## config.mk

```make
export PLATFORM = ihp-sg13g2
export DESIGN_NAME = rgbw_pwm_generator
export DESIGN_NICKNAME = d
export VERILOG_FILES = /design/src/rtl/rgbw_pwm_pkg.sv /design/src/rtl/pwm_channel_cmp.sv /design/src/rtl/rgbw_pwm_generator.sv
export SDC_FILE = /design/constraint.sdc
export NUM_CORES = 1
export LEC_CHECK = 0
export BUFFER_PORTS_ARGS = -buffer_cell sg13g2_buf_2
export CORE_MARGIN = 25
export CORE_UTILIZATION = 40
export DETAILED_ROUTE_END_ITERATION = 6
export PLACE_DENSITY_LB_ADDON = 0.15
export SYNTH_ARGS = -nofsm -noshare
export SYNTH_HDL_FRONTEND = slang
export SYNTH_HIERARCHICAL = 1
export SYNTH_SLANG_ARGS = --single-unit
```

## constraint.sdc

```tcl
create_clock -name clk -period 5.8 [get_ports clk]
set_clock_uncertainty 0.2 [all_clocks]
set_input_delay 0.58 -clock clk [delete_from_list [all_inputs] [get_ports clk]]
set_output_delay 0.58 -clock clk [all_outputs]
set_load 0.005 [all_outputs]
```

## src/rtl/rgbw_pwm_pkg.sv

```systemverilog
// Shared constants, state encoding and offset helper for the RGBW PWM stage.
package rgbw_pwm_pkg;

    localparam int unsigned DUTY_W     = 8;
    localparam int unsigned PWM_PERIOD = 255;
    localparam int unsigned NUM_CH     = 4;

    // Channel indices
    localparam int unsigned CH_R = 0;
    localparam int unsigned CH_G = 1;
    localparam int unsigned CH_B = 2;
    localparam int unsigned CH_W = 3;

    // Turn-on phase offsets in ticks when staggering is enabled
    localparam int unsigned OFF_R = 0;
    localparam int unsigned OFF_G = 64;
    localparam int unsigned OFF_B = 128;
    localparam int unsigned OFF_W = 192;

    typedef enum logic [1:0] {
        IDLE     = 2'd0,
        RUN      = 2'd1,
        STOPPING = 2'd2
    } state_t;

    // Phase offset of a channel; all zero when staggering is off
    function automatic int unsigned chan_offset(input int unsigned ch, input bit stagger);
        int unsigned off;
        off = OFF_R;
        if (stagger) begin
            case (ch)
                CH_G:    off = OFF_G;
                CH_B:    off = OFF_B;
                CH_W:    off = OFF_W;
                default: off = OFF_R;
            endcase
        end
        return off;
    endfunction

endpackage

```

## src/rtl/pwm_channel_cmp.sv

```systemverilog
// One PWM channel: shadow duty register, offset-modulo position compare and
// registered pin.
//   clk, reset : clock, asynchronous active-low reset
//   load       : shadow load strobe (period boundary / enable edge)
//   active     : FSM is not idle
//   cnt        : shared period counter 0..PERIOD-1
//   duty       : live duty input, captured on load
//   pwm        : registered PWM pin
module pwm_channel_cmp
    import rgbw_pwm_pkg::*;
#(
    parameter int unsigned OFFSET = OFF_R,
    parameter int unsigned PERIOD = PWM_PERIOD
) (
    input  logic              clk,
    input  logic              reset,
    input  logic              load,
    input  logic              active,
    input  logic [DUTY_W-1:0] cnt,
    input  logic [DUTY_W-1:0] duty,
    output logic              pwm
);

    localparam int unsigned POS_W = DUTY_W + 1;

    logic [DUTY_W-1:0] duty_sh;
    logic [POS_W-1:0]  pos_raw;
    logic [POS_W-1:0]  pos;
    logic              on_c;

    // Position within the period shifted by the offset; 9-bit so cnt+offset never wraps
    always_comb begin
        pos_raw = POS_W'(cnt) + POS_W'(OFFSET);
        pos     = pos_raw;
        if (pos_raw >= POS_W'(PERIOD)) begin
            pos = pos_raw - POS_W'(PERIOD);
        end
        on_c = (pos < POS_W'(duty_sh));
    end

    // Shadow duty and registered pin; pin uses the shadow value from before a load
    always_ff @(posedge clk or negedge reset) begin
        if (!reset) begin
            duty_sh <= '0;
            pwm     <= 1'b0;
        end else begin
            if (load) begin
                duty_sh <= duty;
            end
            pwm <= active && on_c;
        end
    end

endmodule

```

## src/rtl/rgbw_pwm_generator.sv

```systemverilog
// Four-channel RGBW PWM generator with period-boundary shadow loading and
// optional turn-on phase stagger.
//   clk, reset        : clock, asynchronous active-low reset
//   enable            : level-sensitive run request
//   presc             : tick every presc+1 clocks (captured at period boundary)
//   red/green/blue/white_in  : duty inputs (captured at period boundary)
//   red/green/blue/white_pwm : registered PWM pins
//   period_start      : one-clock pulse after shadows are loaded
//   busy              : high while running or finishing the last period
module rgbw_pwm_generator
    import rgbw_pwm_pkg::*;
#(
    parameter bit          STAGGER_EN = 1'b1,
    parameter int unsigned PERIOD     = PWM_PERIOD
) (
    input  logic              clk,
    input  logic              reset,
    input  logic              enable,
    input  logic [DUTY_W-1:0] presc,
    input  logic [DUTY_W-1:0] red_in,
    input  logic [DUTY_W-1:0] green_in,
    input  logic [DUTY_W-1:0] blue_in,
    input  logic [DUTY_W-1:0] white_in,
    output logic              red_pwm,
    output logic              green_pwm,
    output logic              blue_pwm,
    output logic              white_pwm,
    output logic              period_start,
    output logic              busy
);

    localparam logic [DUTY_W-1:0] CNT_LAST = DUTY_W'(PERIOD - 1);

    state_t                        state;
    state_t                        state_nxt;
    logic [DUTY_W-1:0]             pcnt;
    logic [DUTY_W-1:0]             cnt;
    logic [DUTY_W-1:0]             presc_sh;
    logic                          tick;
    logic                          wrap;
    logic                          load;
    logic                          running;
    logic [NUM_CH-1:0][DUTY_W-1:0] duty_in;
    logic [NUM_CH-1:0]             pwm_q;

    assign duty_in[CH_R] = red_in;
    assign duty_in[CH_G] = green_in;
    assign duty_in[CH_B] = blue_in;
    assign duty_in[CH_W] = white_in;

    assign running = (state != IDLE);

    // Next state and shadow load strobe; the wrap tick decides between reload and stop
    always_comb begin
        state_nxt = state;
        load      = 1'b0;
        tick      = (pcnt == presc_sh);
        wrap      = tick && (cnt == CNT_LAST);
        unique case (state)
            IDLE: begin
                if (enable) begin
                    state_nxt = RUN;
                    load      = 1'b1;
                end
            end
            RUN, STOPPING: begin
                if (wrap) begin
                    if (enable) begin
                        state_nxt = RUN;
                        load      = 1'b1;
                    end else begin
                        state_nxt = IDLE;
                    end
                end else begin
                    state_nxt = enable ? RUN : STOPPING;
                end
            end
            default: state_nxt = IDLE;
        endcase
    end

    // State register
    always_ff @(posedge clk or negedge reset) begin
        if (!reset) begin
            state <= IDLE;
        end else begin
            state <= state_nxt;
        end
    end

    // Prescaler, period counter and prescaler shadow
    always_ff @(posedge clk or negedge reset) begin
        if (!reset) begin
            pcnt     <= '0;
            cnt      <= '0;
            presc_sh <= '0;
        end else if (load) begin
            pcnt     <= '0;
            cnt      <= '0;
            presc_sh <= presc;
        end else if (!running) begin
            pcnt <= '0;
            cnt  <= '0;
        end else if (tick) begin
            pcnt <= '0;
            cnt  <= wrap ? '0 : cnt + DUTY_W'(1);
        end else begin
            pcnt <= pcnt + DUTY_W'(1);
        end
    end

    // Registered status outputs
    always_ff @(posedge clk or negedge reset) begin
        if (!reset) begin
            period_start <= 1'b0;
            busy         <= 1'b0;
        end else begin
            period_start <= load;
            busy         <= (state_nxt != IDLE);
        end
    end

    // Per-channel compare with its phase offset
    for (genvar ch = 0; ch < NUM_CH; ch++) begin : g_ch
        pwm_channel_cmp #(
            .OFFSET (chan_offset(ch, STAGGER_EN)),
            .PERIOD (PERIOD)
        ) u_cmp (
            .clk    (clk),
            .reset  (reset),
            .load   (load),
            .active (running),
            .cnt    (cnt),
            .duty   (duty_in[ch]),
            .pwm    (pwm_q[ch])
        );
    end

    assign red_pwm   = pwm_q[CH_R];
    assign green_pwm = pwm_q[CH_G];
    assign blue_pwm  = pwm_q[CH_B];
    assign white_pwm = pwm_q[CH_W];

endmodule

```

==> After elaboration in Yosys (flattened, before gate mapping) <==
Index checks and enable logic that the tools add are counted.
{ "word_totals": {"regBits": 64, "word_cells": 64, "output_inout_bits": 6, "in_bits": 43} }
{ "classes": {"n_eq_ne": 5, "n_addsub": 9, "n_lt_le_gt_ge": 8, "reduce_logical": 9, "mux": 19} }
{ "ops": {"columns": ["cell", "count"], "rows": [
  ["2-to-1 mux 8 bit", 7],
  ["less-than comparator 9 x 8 -> 1 bit", 4],
  ["2-to-1 mux 9 bit", 4],
  ["greater-or-equal comparator 9 x 8 -> 1 bit (second input constant)", 3],
  ["subtractor 9 x 8 -> 9 bit (second input constant)", 3],
  ["adder 8 x 8 -> 9 bit (second input constant)", 2],
  ["adder 8 x 1 -> 8 bit (second input constant)", 2],
  ["adder 8 x 7 -> 9 bit (second input constant)", 1],
  ["subtractor 8 x 8 -> 9 bit (second input constant)", 1],
  ["equality test 8 bit", 1],
  ["equality test 8 bit (second input constant)", 1],
  ["greater-or-equal comparator 8 bit (second input constant)", 1],
  ["2-to-1 mux 2 bit", 3],
  ["logical AND 1 bit", 5],
  ["case mux 2 bit (2 select lines)", 1],
  ["nonzero test 2 bit", 2],
  ["2-to-1 mux 1 bit", 3],
  ["inequality test 3 bit (second input constant)", 1],
  ["equality test 2 x 1 -> 1 bit (second input constant)", 1],
  ["equality test 2 bit (second input constant)", 1],
  ["zero test 2 bit", 1],
  ["case mux 1 bit (2 select lines)", 1],
  ["OR reduction 2 bit", 1]
]} }

==> Longest topological paths before layout <==
Gate-level depths: netlist of run 1.
{ "depth": {"depth_word": 6, "ltp_mapped": 8, "depth_no_buf": 7} }

==> Modules after synthesis <==
Netlist of run 1, hierarchy kept.
{ "by_module_without_submodules": {"columns": ["mod", "cells_each", "n_inst", "area_per_inst_um2", "seq_area_each_um2"], "rows": [
  ["rgbw_pwm_generator", 122, 1, 2413.1, 1371.7],
  ["pwm_channel_cmp (g_ch[2].u_cmp)", 90, 1, 1282.7, 440.9],
  ["pwm_channel_cmp (g_ch[1].u_cmp)", 89, 1, 1271.8, 440.9],
  ["pwm_channel_cmp (g_ch[3].u_cmp)", 78, 1, 1152.1, 440.9],
  ["pwm_channel_cmp (g_ch[0].u_cmp)", 75, 1, 1064.9, 440.9]
]} }

==> Least setup slack after synthesis of run 1 <==
OpenSTA, ideal clock, no wires.
{ "synth_timing": {"kind": "register to register", "from": "register cnt[5]", "to": "register g_ch[1].u_cmp.duty_sh[5]", "arrival_ns": 1.659, "n_path_buf": 2, "required_ns": 5.478, "synth_period_minus_slack_ns": 1.981, "slack_ns": 3.819, "stages_incl_launch_ff": 8, "setup_time_ns": 0.122, "cell_sequence": "dfrbpq_1 nand4_1 nor4_2 or2_1 and3_1 buf_8 buf_1 mux2_1"} }
{ "synth_between": {"elab_chain_cells": 4} }
{ "synth_lines": {"columns": ["item", "line", "text"], "rows": [
  ["from (decl)", "rgbw_pwm_generator.sv:37", "logic [DUTY_W-1:0] cnt;"],
  ["from (signal assigned)", "rgbw_pwm_generator.sv:106", "cnt <= wrap ? '0 : cnt + DUTY_W'(1);"],
  ["equality test 8 bit", "rgbw_pwm_generator.sv:58", "wrap = tick && (cnt == CNT_LAST);"],
  ["logical AND 1 bit", "rgbw_pwm_generator.sv:58", null],
  ["2-to-1 mux 1 bit", "rgbw_pwm_generator.sv:67", "if (wrap) begin"],
  ["case mux 1 bit (2 select lines)", "rgbw_pwm_generator.sv:59", "unique case (state)"],
  ["via load", "rgbw_pwm_generator.sv:41", "logic load;"],
  ["to (signal assigned)", "pwm_channel_cmp.sv:48", "duty_sh <= duty;"],
  ["to (decl)", "pwm_channel_cmp.sv:26", "logic [DUTY_W-1:0] duty_sh;"]
]} }
The timed path passes the listed nets, and every way through them passes these cells.
A chain may end at the register's enable or synchronous reset.

==> Worst setup path in the final report of run 1 <==
{ "layout_timing": {"from": "register cnt[6]", "to": "register g_ch[2].u_cmp.duty_sh[3]"} }
{ "layout_between": {"elab_chain_cells": 4} }
{ "layout_lines": {"columns": ["item", "line"], "rows": [
  ["equality test 8 bit", "rgbw_pwm_generator.sv:58"],
  ["logical AND 1 bit", "rgbw_pwm_generator.sv:58"],
  ["2-to-1 mux 1 bit", "rgbw_pwm_generator.sv:67"],
  ["case mux 1 bit (2 select lines)", "rgbw_pwm_generator.sv:59"],
  ["to (signal assigned)", "pwm_channel_cmp.sv:48"],
  ["to (decl)", "pwm_channel_cmp.sv:26"]
]} }
Every way passes these cells.

==> results of run 1 <==
registers in the layout, indices dropped and copies added (netlist names):
signal / cells
g_ch.u_cmp/duty_sh: 32
period_start: 1
g_ch.u_cmp/pwm: 4
busy: 1
pcnt: 8
cnt: 8
state: 2
presc_sh: 8
synth_stat cells (5+ instances only):
cell type  instances  share of area (%)
nand4_1           17                2.6
mux2_1            29                7.3
nor2_1            29                2.9
a22oi_1           10                1.5
inv_1             28                2.1
and4_1             8                1.6
a21oi_1           19                2.4
nor4_1             8                1.2
o21ai_1           62                7.8
nand2b_1          26                3.3
dfrbpq_1          64                 44
and2_1             9                1.1
nand3_1           13                1.6
and3_1             9                1.6
a21o_1             7                1.2
a221oi_1          14                2.8
buf_1              5               0.51
nor2b_1           14                1.8
xnor2_1            6                1.2
nand2_1           28                2.8
xor2_1            12                2.4
nor3_1            15                1.9
cells by family (layout without fill, tap and decap cells):
| logic type | count (synthesis) | in the layout | share of synthesized area [%] |
|---|---|---|---|
| AO/OA/AOI/OAI | 114 | 114 | 16.2 |
| XOR/XNOR | 18 | 18 | 3.64 |
| buffers and inverters | 39 | 144 | 4.02 |
| flip-flops | 64 | 64 | 43.6 |
| multiplexers | 30 | 30 | 7.60 |
| AND/OR/NAND/NOR | 189 | 189 | 24.9 |
where the power goes:
| group | internal, mW | switching, mW |
|---|---|---|
| clock | 0.207 | 0.124 |
| sequential | 0.819 | 0.0864 |
| combinational | 0.187 | 0.176 |
critical path, cell delays in order, from the launching register on:
cell and delay [ps]:
dfrbpq_1 250, nand4_1 190, nor4_2 350, or2_1 170, and3_1 250, buf_1 230, buf_1 210, buf_1 230
mux2_1 200
path summary, 6_finish.rpt:
| path | from | endpoint | slack [ps] | depth (start not counted) |
|---|---|---|---|---|
| min in group asynchronous | reset | presc_sh[0] | 290 | 1 |
| worst max-delay path | cnt[6] | g_ch[2].u_cmp/duty_sh[3] | 3400 | 8 |
| worst min-delay path | g_ch[3].u_cmp/duty_sh[2] | g_ch[3].u_cmp/duty_sh[2] | 120 | 2 |
| worst max register to register | cnt[6] | g_ch[2].u_cmp/duty_sh[3] | 3400 | 8 |
| worst min register to register | g_ch[3].u_cmp/duty_sh[2] | g_ch[3].u_cmp/duty_sh[2] | 120 | 2 |
| max in group asynchronous | reset | g_ch[2].u_cmp/duty_sh[4] | 4520 | 3 |
area by class of cell:
type                       count  area [µm²]  share of cell area, %
sequential                    64        3140                   38.0
multi-input combinational    351        3760                   45.6
clock buffer                  17         392                   4.75
timing repair buffer          99         806                   9.77
inverter                      28         152                   1.85
layer usage:
| layer | up-vias | GRT usage, % |
|---|---|---|
| Metal2 | 1626 | 14.7 |
| Metal3 | 61 | 9.20 |
| Metal4 | 2 | 0 |
| Metal1 | 1917 | - |
| Metal5 | - | 0 |
stage by stage:
step | total power [mW] | std cells | hold slack, ps | utilization, %
2_1_floorplan | 1.16 | 454 | 83.0 | -
3_3_place_gp | 1.27 | 542 | 115 | 44.5
3_5_place_dp | 1.27 | 542 | 114 | 44.5
4_1_cts | 1.61 | 559 | 124 | 46.7
5_1_grt | 1.70 | 559 | 136 | 46.7
6_report | 1.60 | 559 | 124 | 46.7
==> results_dict.tcl, run 1 <==
set metrics [dict create \
    dieHeight_um 184 \
    endpoint_kind "register" \
    start_kind "register" \
    grt_pass1_vias 3716 \
    diodes 0 \
    design_area_um2 8250 \
    syn_nets 497 \
    drtPass1Iterations 5 \
    netlist_area_um2 7190 \
    routedWlPerCell_um 25.0 \
    clk_path_buf_depth 2 \
    p_leak_nw 623 \
    die-area_um2 33900 \
    p_per_area_nw_per_um2 194 \
    most-common-layout-cells "64 x dfrbpq_1, 62 x o21ai_1, 51 x buf_1" \
    top_layer "Metal5" \
    drv_fanout 1 \
    hold_class "reg -> reg" \
    fmax_mhz 416 \
    dr_wl_metal4_um 196 \
    die_w_um 184 \
    holdBufCountCts 0 \
    relSlewSlack_pct 85.6 \
    nets 604 \
    antenna_found_initial 0 \
    ys_seq_area_share_pct 43.6 \
    layout_commonest_cell "dfrbpq_1" \
    start_util_pct 40.7 \
    synth_seq_cells 64 \
    syn_area_per_cell_um2 15.8 \
    cts_root_buf "buf_4" \
    setup_slack_ps 3400 \
    wl_metal2_um 7560 \
    cp.arrival_ps 2410 \
    vias 3606 \
    synth_flop_cell "dfrbpq_1" \
    dp_hpwl_um 10800 \
    clock-sinks 64 \
    cts_made_buffers 17 \
    fin_crit_ps 2400 \
    synth.distinct_cells 34 \
    drive_gt1_share_pct 13.1 \
    setup_viol 0 \
    worstPathRequired_ps 5810 \
    worstSetupPathType "reg -> reg" \
    post-place-ws_ps 3380 \
    ctsHtreeMaxLevel 4 \
    area_growth_pct 14.8 \
    portBuffers 48 \
    drtIter0Drc 201 \
    clk_pin_slew_worst_paths_ps 30 \
    grt_first_pass_wirelength_um 23000 \
    rows 35 \
    crit_fanout 8 \
    clk_latency_ps 330 \
    cts_tree "done" \
    setup_tns_ps 0 \
    ctsResizeCount 0 \
    violations "fanout limit" \
    gp_congestion 0.486 \
    drcViolationCount 0 \
    cts_setup_buffers 0 \
    rsz0062_at_grt "no" \
    wl_metal3_um 6220 \
    timing.final.max_slew_violations 0 \
    dpl_cell_area_um2 7850 \
    hold_viol_final 0 \
    tapCellCount 0 \
    wirelength_um 14000 \
    synthesis.instances 454 \
    grt_start_max_net_pins 17 \
    yosys_warnings 7 \
    maxCapViolCount 0 \
    core-area_um2 17700 \
    vdd_drop_max_mv 2.35 \
    ant_nets 0 \
    status "complete, but fails checks" \
    overflow 0 \
    grt_use_total_pct 5.82 \
    tightestPinTransition_ps 361 \
    fin_crit_sh_pct 41.4 \
    viasPerCell 6.45 \
    fill_cells 1074 \
    io_pins 49 \
]
No activity file was read; power rests on OpenSTA's default activity.
==> inputs of run 2 (changes only) <==
--- a/config.mk
+++ b/config.mk
@@ -5,6 +5,7 @@
 export SDC_FILE = /design/constraint.sdc
 export NUM_CORES = 1
 export LEC_CHECK = 0
+export ABC_AREA = 1
 export BUFFER_PORTS_ARGS = -buffer_cell sg13g2_buf_2
 export CORE_MARGIN = 25
 export CORE_UTILIZATION = 40
==> constraint.sdc (replaced) <==
create_clock -name clk -period 2 [get_ports clk]
set_clock_uncertainty 0.2 [all_clocks]
set_input_delay 0.2 -clock clk [delete_from_list [all_inputs] [get_ports clk]]
set_output_delay 0.2 -clock clk [all_outputs]
set_load 0.005 [all_outputs]
==> results_dict.tcl, run 2 <==
set metrics [dict create \
    cts_setup_buffers 0 \
    grt_use_total_pct 5.69 \
    setup_slack_ps 209 \
    wirelength_um 13000 \
    hold_class "reg -> reg" \
    fin_crit_ps 1790 \
    die-area_um2 32300 \
    wl_metal3_um 5620 \
    rows 33 \
    io_pins 49 \
    worstSetupPathType "reg -> reg" \
    largest-register "g_ch.u_cmp/duty_sh" \
    clk_latency_ps 330 \
    holdBufCountCts 42 \
    clk_pin_slew_worst_paths_ps 30 \
    die_w_um 180 \
    fill_cells 950 \
    p_leak_nw 523 \
    portBuffers 48 \
    ctsResizeCount 0 \
    yosys_warnings 7 \
    drv_fanout 1 \
    cp.arrival_ps 1800 \
    most-common-layout-cells "101 x nand2_1, 64 x dfrbpq_1, 58 x inv_1" \
    violations "fanout limit" \
    slowest_delay_ps 300 \
    clock-sinks 64 \
    grt_first_pass_wirelength_um 20900 \
    post-place-ws_ps 221 \
    tightestPinTransition_ps 270 \
    grt_pass1_vias 3498 \
    area_growth_pct 25.4 \
    yosys.area.top_type_share_pct 46.5 \
    hold_viol_final 0 \
    synthTopCellsByArea "dfrbpq_1 46%, nand2_1 11%, nand2_2 4.8%" \
    diodes 0 \
    setup_tns_ps 0 \
    fmax_mhz 558 \
    synth_common_cells "101 x nand2_1, 64 x dfrbpq_1, 58 x inv_1, 36 x o21ai_1, 30 x nand2_2" \
    viasPerCell 5.44 \
    drive_gt1_share_pct 19.8 \
    setup_viol 0 \
    ys_seq_area_share_pct 46.5 \
    drcViolationCount 0 \
    endpoint_kind "register" \
    ctsHtreeMaxLevel 4 \
    synth_top_area_cell "dfrbpq_1" \
    antenna_found_initial 0 \
    relSlewSlack_pct 89.2 \
    status "complete, but fails checks" \
    dieHeight_um 180 \
    vias 3276 \
    ant_nets 0 \
    crit_fanout 8 \
    tapCellCount 0 \
    cts_made_buffers 17 \
    vdd_drop_max_mv 4.29 \
    dp_hpwl_um 9850 \
    fin_crit_sh_pct 89.6 \
    cp_cell_sequence "buf_1 > nand2_1 > inv_1 > nand2_2 > nand3_1 > nand3_1 > nand2_1 > nor2b_1 > nor2_2 > nand2_2 > nand2_2 > nand2_2 > nand2_2 > nand2_2 > a21oi_2" \
    design_area_um2 8460 \
    synthesis.instances 462 \
    core-area_um2 16100 \
    routedWlPerCell_um 21.6 \
    grt_start_max_net_pins 17 \
    crit_top_cell "nand2_2" \
    crit_slowest_cell "dfrbpq_1" \
    synth_seq_cells 64 \
    timing.final.max_slew_violations 0 \
    synth_flop_cell "dfrbpq_1" \
    worstPathRequired_ps 2010 \
    cts_tree "done" \
    wl_metal2_um 7200 \
    synth.most_common_cell "nand2_1" \
    layout_commonest_cell "nand2_1" \
    rsz0062_at_grt "no" \
    drtIter0Drc 131 \
    largest_register_ffs 32 \
    nets 647 \
    start_kind "register" \
    overflow 0 \
    netlist_area_um2 6740 \
    drtPass1Iterations 4 \
    clk_path_buf_depth 2 \
    maxCapViolCount 0 \
    syn_area_per_cell_um2 14.6 \
    cts_root_buf "buf_4" \
    synth.distinct_cells 28 \
    dpl_cell_area_um2 7380 \
    start_util_pct 41.9 \
    syn_nets 505 \
    gp_congestion 0.472 \
    dr_wl_metal4_um 178 \
    p_per_area_nw_per_um2 553 \
]
==> run 2: through the flow <==
| step | utilization [%] | hold WS, ps | instances | power [mW] |
|---|---|---|---|---|
| 2_1_floorplan | - | 55.9 | 462 | 3.38 |
| 3_3_place_gp | 45.8 | 86.2 | 543 | 3.68 |
| 3_5_place_dp | 45.8 | 87.6 | 543 | 3.69 |
| 4_1_cts | 52.5 | 97.5 | 602 | 4.73 |
| 5_1_grt | 52.5 | 107 | 602 | 4.96 |
| 6_report | 52.5 | 94.0 | 602 | 4.68 |
==> run 2: cell type report <==
cell class	instances	area, µm²	share of cell area [%]
timing repair buffer	132	1450	17.1
clock buffer	17	392	4.63
multi-input combinational	330	3160	37.4
sequential	64	3140	37.1
inverter	59	323	3.82
==> run 2: worst max-delay path: cells and delay by family (launching register included) <==
kind	cells	cell delay, ps
buffers and inverters	2	290
AND/OR/NAND/NOR	12	810
flip-flops	1	300
AO/OA/AOI/OAI	1	50
==> run 2: final timing paths <==
path,from,endpoint,slack (ps),cells past startpoint
min,presc_sh[7],presc_sh[7],90,2
max reg2reg,cnt[4],g_ch[3].u_cmp/pwm,210,15
max,cnt[4],g_ch[3].u_cmp/pwm,210,15
min in group asynchronous,reset,presc_sh[4],230,2
max in group asynchronous,reset,g_ch[1].u_cmp/duty_sh[3],850,4
min reg2reg,presc_sh[7],presc_sh[7],90,2
==> run 2: layer usage <==
| metal | part of all wire [%] | global-route usage (%) | up-vias |
|---|---|---|---|
| Metal1 | - | - | 1819 |
| Metal4 | 1.4 | 0 | 0 |
| Metal2 | 55 | 14.1 | 1434 |
| Metal3 | 43 | 9.20 | 23 |
| Metal5 | 0 | 0 | - |
==> run 2: power by group <==
| group | switching [mW] | internal (mW) | total, mW |
|---|---|---|---|
| logic | 0.590 | 0.541 | 1.13 |
| registers | 0.197 | 2.39 | 2.58 |
| clock network | 0.364 | 0.602 | 0.966 |
==> run 2: logic make-up (layout without fill, tap and decap cells) <==
| logic type | count (synthesis) | after routing | synth area share, % |
|---|---|---|---|
| simple gates | 226 | 226 | 28.8 |
| xor+xnor | 22 | 22 | 4.74 |
| buf+inv | 68 | 208 | 6.62 |
| compound gates | 70 | 70 | 10.2 |
| flops | 64 | 64 | 46.5 |
| mux | 12 | 12 | 3.23 |
==> inputs of run 3 (changes only) <==
--- a/config.mk
+++ b/config.mk
@@ -7,6 +7,7 @@
 export LEC_CHECK = 0
 export ABC_AREA = 1
 export BUFFER_PORTS_ARGS = -buffer_cell sg13g2_buf_2
+export CORE_ASPECT_RATIO = 1.75
 export CORE_MARGIN = 25
 export CORE_UTILIZATION = 40
 export DETAILED_ROUTE_END_ITERATION = 6
==> results_dict.tcl, run 3 (same netlist as run 2, synthesis figures left out) <==
set metrics [dict create \
    largest_register_ffs 32 \
    cts_setup_buffers 0 \
    place_inst 541 \
    multi_input_area_um2 3160 \
    cts_tree "done" \
    wl_metal2_um 7880 \
    rsz0062_at_grt "no" \
    clk_path_buf_depth 2 \
    ctsHtreeMaxLevel 4 \
    drv_fanout 1 \
    hp-start "presc_sh[5]" \
    start_util_pct 40.7 \
    most-common-layout-cells "101 x nand2_1, 64 x dfrbpq_1, 58 x inv_1" \
    ff_latch_area_um2 3140 \
    worstPathRequired_ps 1980 \
    grt_use_total_pct 5.74 \
    antenna_found_initial 0 \
    crit_start "cnt[3]" \
    setup_viol 0 \
    portBuffers 48 \
    vdd_drop_max_mv 6.20 \
    r2r-start "cnt[3]" \
    fmax_mhz 558 \
    tapCellCount 0 \
    die-area_um2 32900 \
    vias 3312 \
    wirelength_um 13000 \
    drcViolationCount 0 \
    largest-register "g_ch.u_cmp/duty_sh" \
    fin_crit_ps 1790 \
    area_growth_pct 30.5 \
    drtPass1Iterations 4 \
    hold_viol_final 0 \
    grt_first_pass_wirelength_um 20800 \
    status "complete, but fails checks" \
    dp_hpwl_um 10100 \
    cts_root_buf "buf_8" \
    fin_crit_sh_pct 89.6 \
    viasPerCell 5.52 \
    start_kind "register" \
    fill_cells 971 \
    tightestPinTransition_ps 275 \
    timing.final.max_slew_violations 0 \
    finish.utilization_pct 53.1 \
    rows 45 \
    crit_fanout 8 \
    core-area_um2 16600 \
    io_pins 49 \
    clk_latency_ps 290 \
    die_w_um 148 \
    gp_congestion 0.497 \
    drive_gt1_share_pct 20.8 \
    p_per_area_nw_per_um2 607 \
    maxCapViolCount 0 \
    relSlewSlack_pct 89.0 \
    setup_slack_ps 208 \
    cts_made_buffers 17 \
    endpoint_kind "register" \
    diodes 0 \
    overflow 0 \
    routedWlPerCell_um 21.6 \
    ant_nets 0 \
    hold_class "reg -> reg" \
    nets 645 \
    post-place-ws_ps 197 \
    clk_pin_slew_worst_paths_ps 30 \
    clock-sinks 64 \
    setup_tns_ps 0 \
    worstSetupPathType "reg -> reg" \
    dr_wl_metal4_um 290 \
    layout_commonest_cell "nand2_1" \
    drtIter0Drc 218 \
    wl_metal3_um 4790 \
    grt_pass1_vias 3387 \
    violations "fanout limit" \
    dieHeight_um 222 \
    fin_cells 600 \
    p_leak_nw 543 \
    grt_start_max_net_pins 17 \
    cp.arrival_ps 1770 \
]
## run 3: cell count changes in the layout (fill, tap and decap cells not counted)
| cell | delta |
|---|---|
| buf_16 | +16 |
| buf_2 | +6 |
| buf_8 | -16 |
| buf_1 | -8 |
## run 3: area by class of cell
cell class                 count  share of cell area [%]
sequential                    64                    35.6
clock buffer                  17                    8.51
inverter                      59                    3.67
multi-input combinational    330                    35.9
timing repair buffer         130                    16.3
## run 3: power breakdown
| group | internal (mW) | switching, mW |
|---|---|---|
| logic | 0.536 | 0.577 |
| registers | 2.39 | 0.201 |
| clock network | 1.19 | 0.447 |
## run 3: worst paths after layout
kind,end,slack (ps),cells past startpoint
max,g_ch[1].u_cmp/pwm,210,16
min,presc_sh[5],90,2
max reg2reg,g_ch[1].u_cmp/pwm,210,16
min reg2reg,presc_sh[5],90,2
max in group asynchronous,presc_sh[3],850,4
min in group asynchronous,g_ch[0].u_cmp/duty_sh[4],290,2
## run 3: worst max-delay path, stage by stage (launching register included)
cell and delay (ps):
dfrbpq_1 290, buf_1 190, nand2_1 90, nor2_2 90, nand2_2 90, nand2_2 70
nand2_2 60, nor2b_2 80, nand2b_2 90, nand2b_1 50, a21oi_1 60, nor2_1 60
nand2_1 60, nand2_1 40, nand2_1 60, nand2_2 40, a21oi_2 40
## run 3: repair_timing
action                                 4_1_cts  5_1_grt
hold buffers                                42        0
resized for setup                            0        0
endpoints found under the hold margin       46        0
## run 3: through the flow
| step | instance area, µm² | total power, mW | hold WS (ps) |
|---|---|---|---|
| after floorplan | 6740 | 3.38 | 55.9 |
| after global placement | 7370 | 3.66 | 85.2 |
| after detailed placement | 7370 | 3.68 | 87.7 |
| after CTS | 8800 | 5.39 | 96.0 |
| after global routing | 8800 | 5.62 | 111 |
| final | 8800 | 5.35 | 94.9 |
## run 3: per-layer routing
metal   up-vias  track usage, %  part of all wire [%]
Metal1     1820               -                     -
Metal2     1436            15.9                    61
Metal3       54            7.80                    37
Metal4        2           0.268                   2.2
Metal5        -               0                 0.015
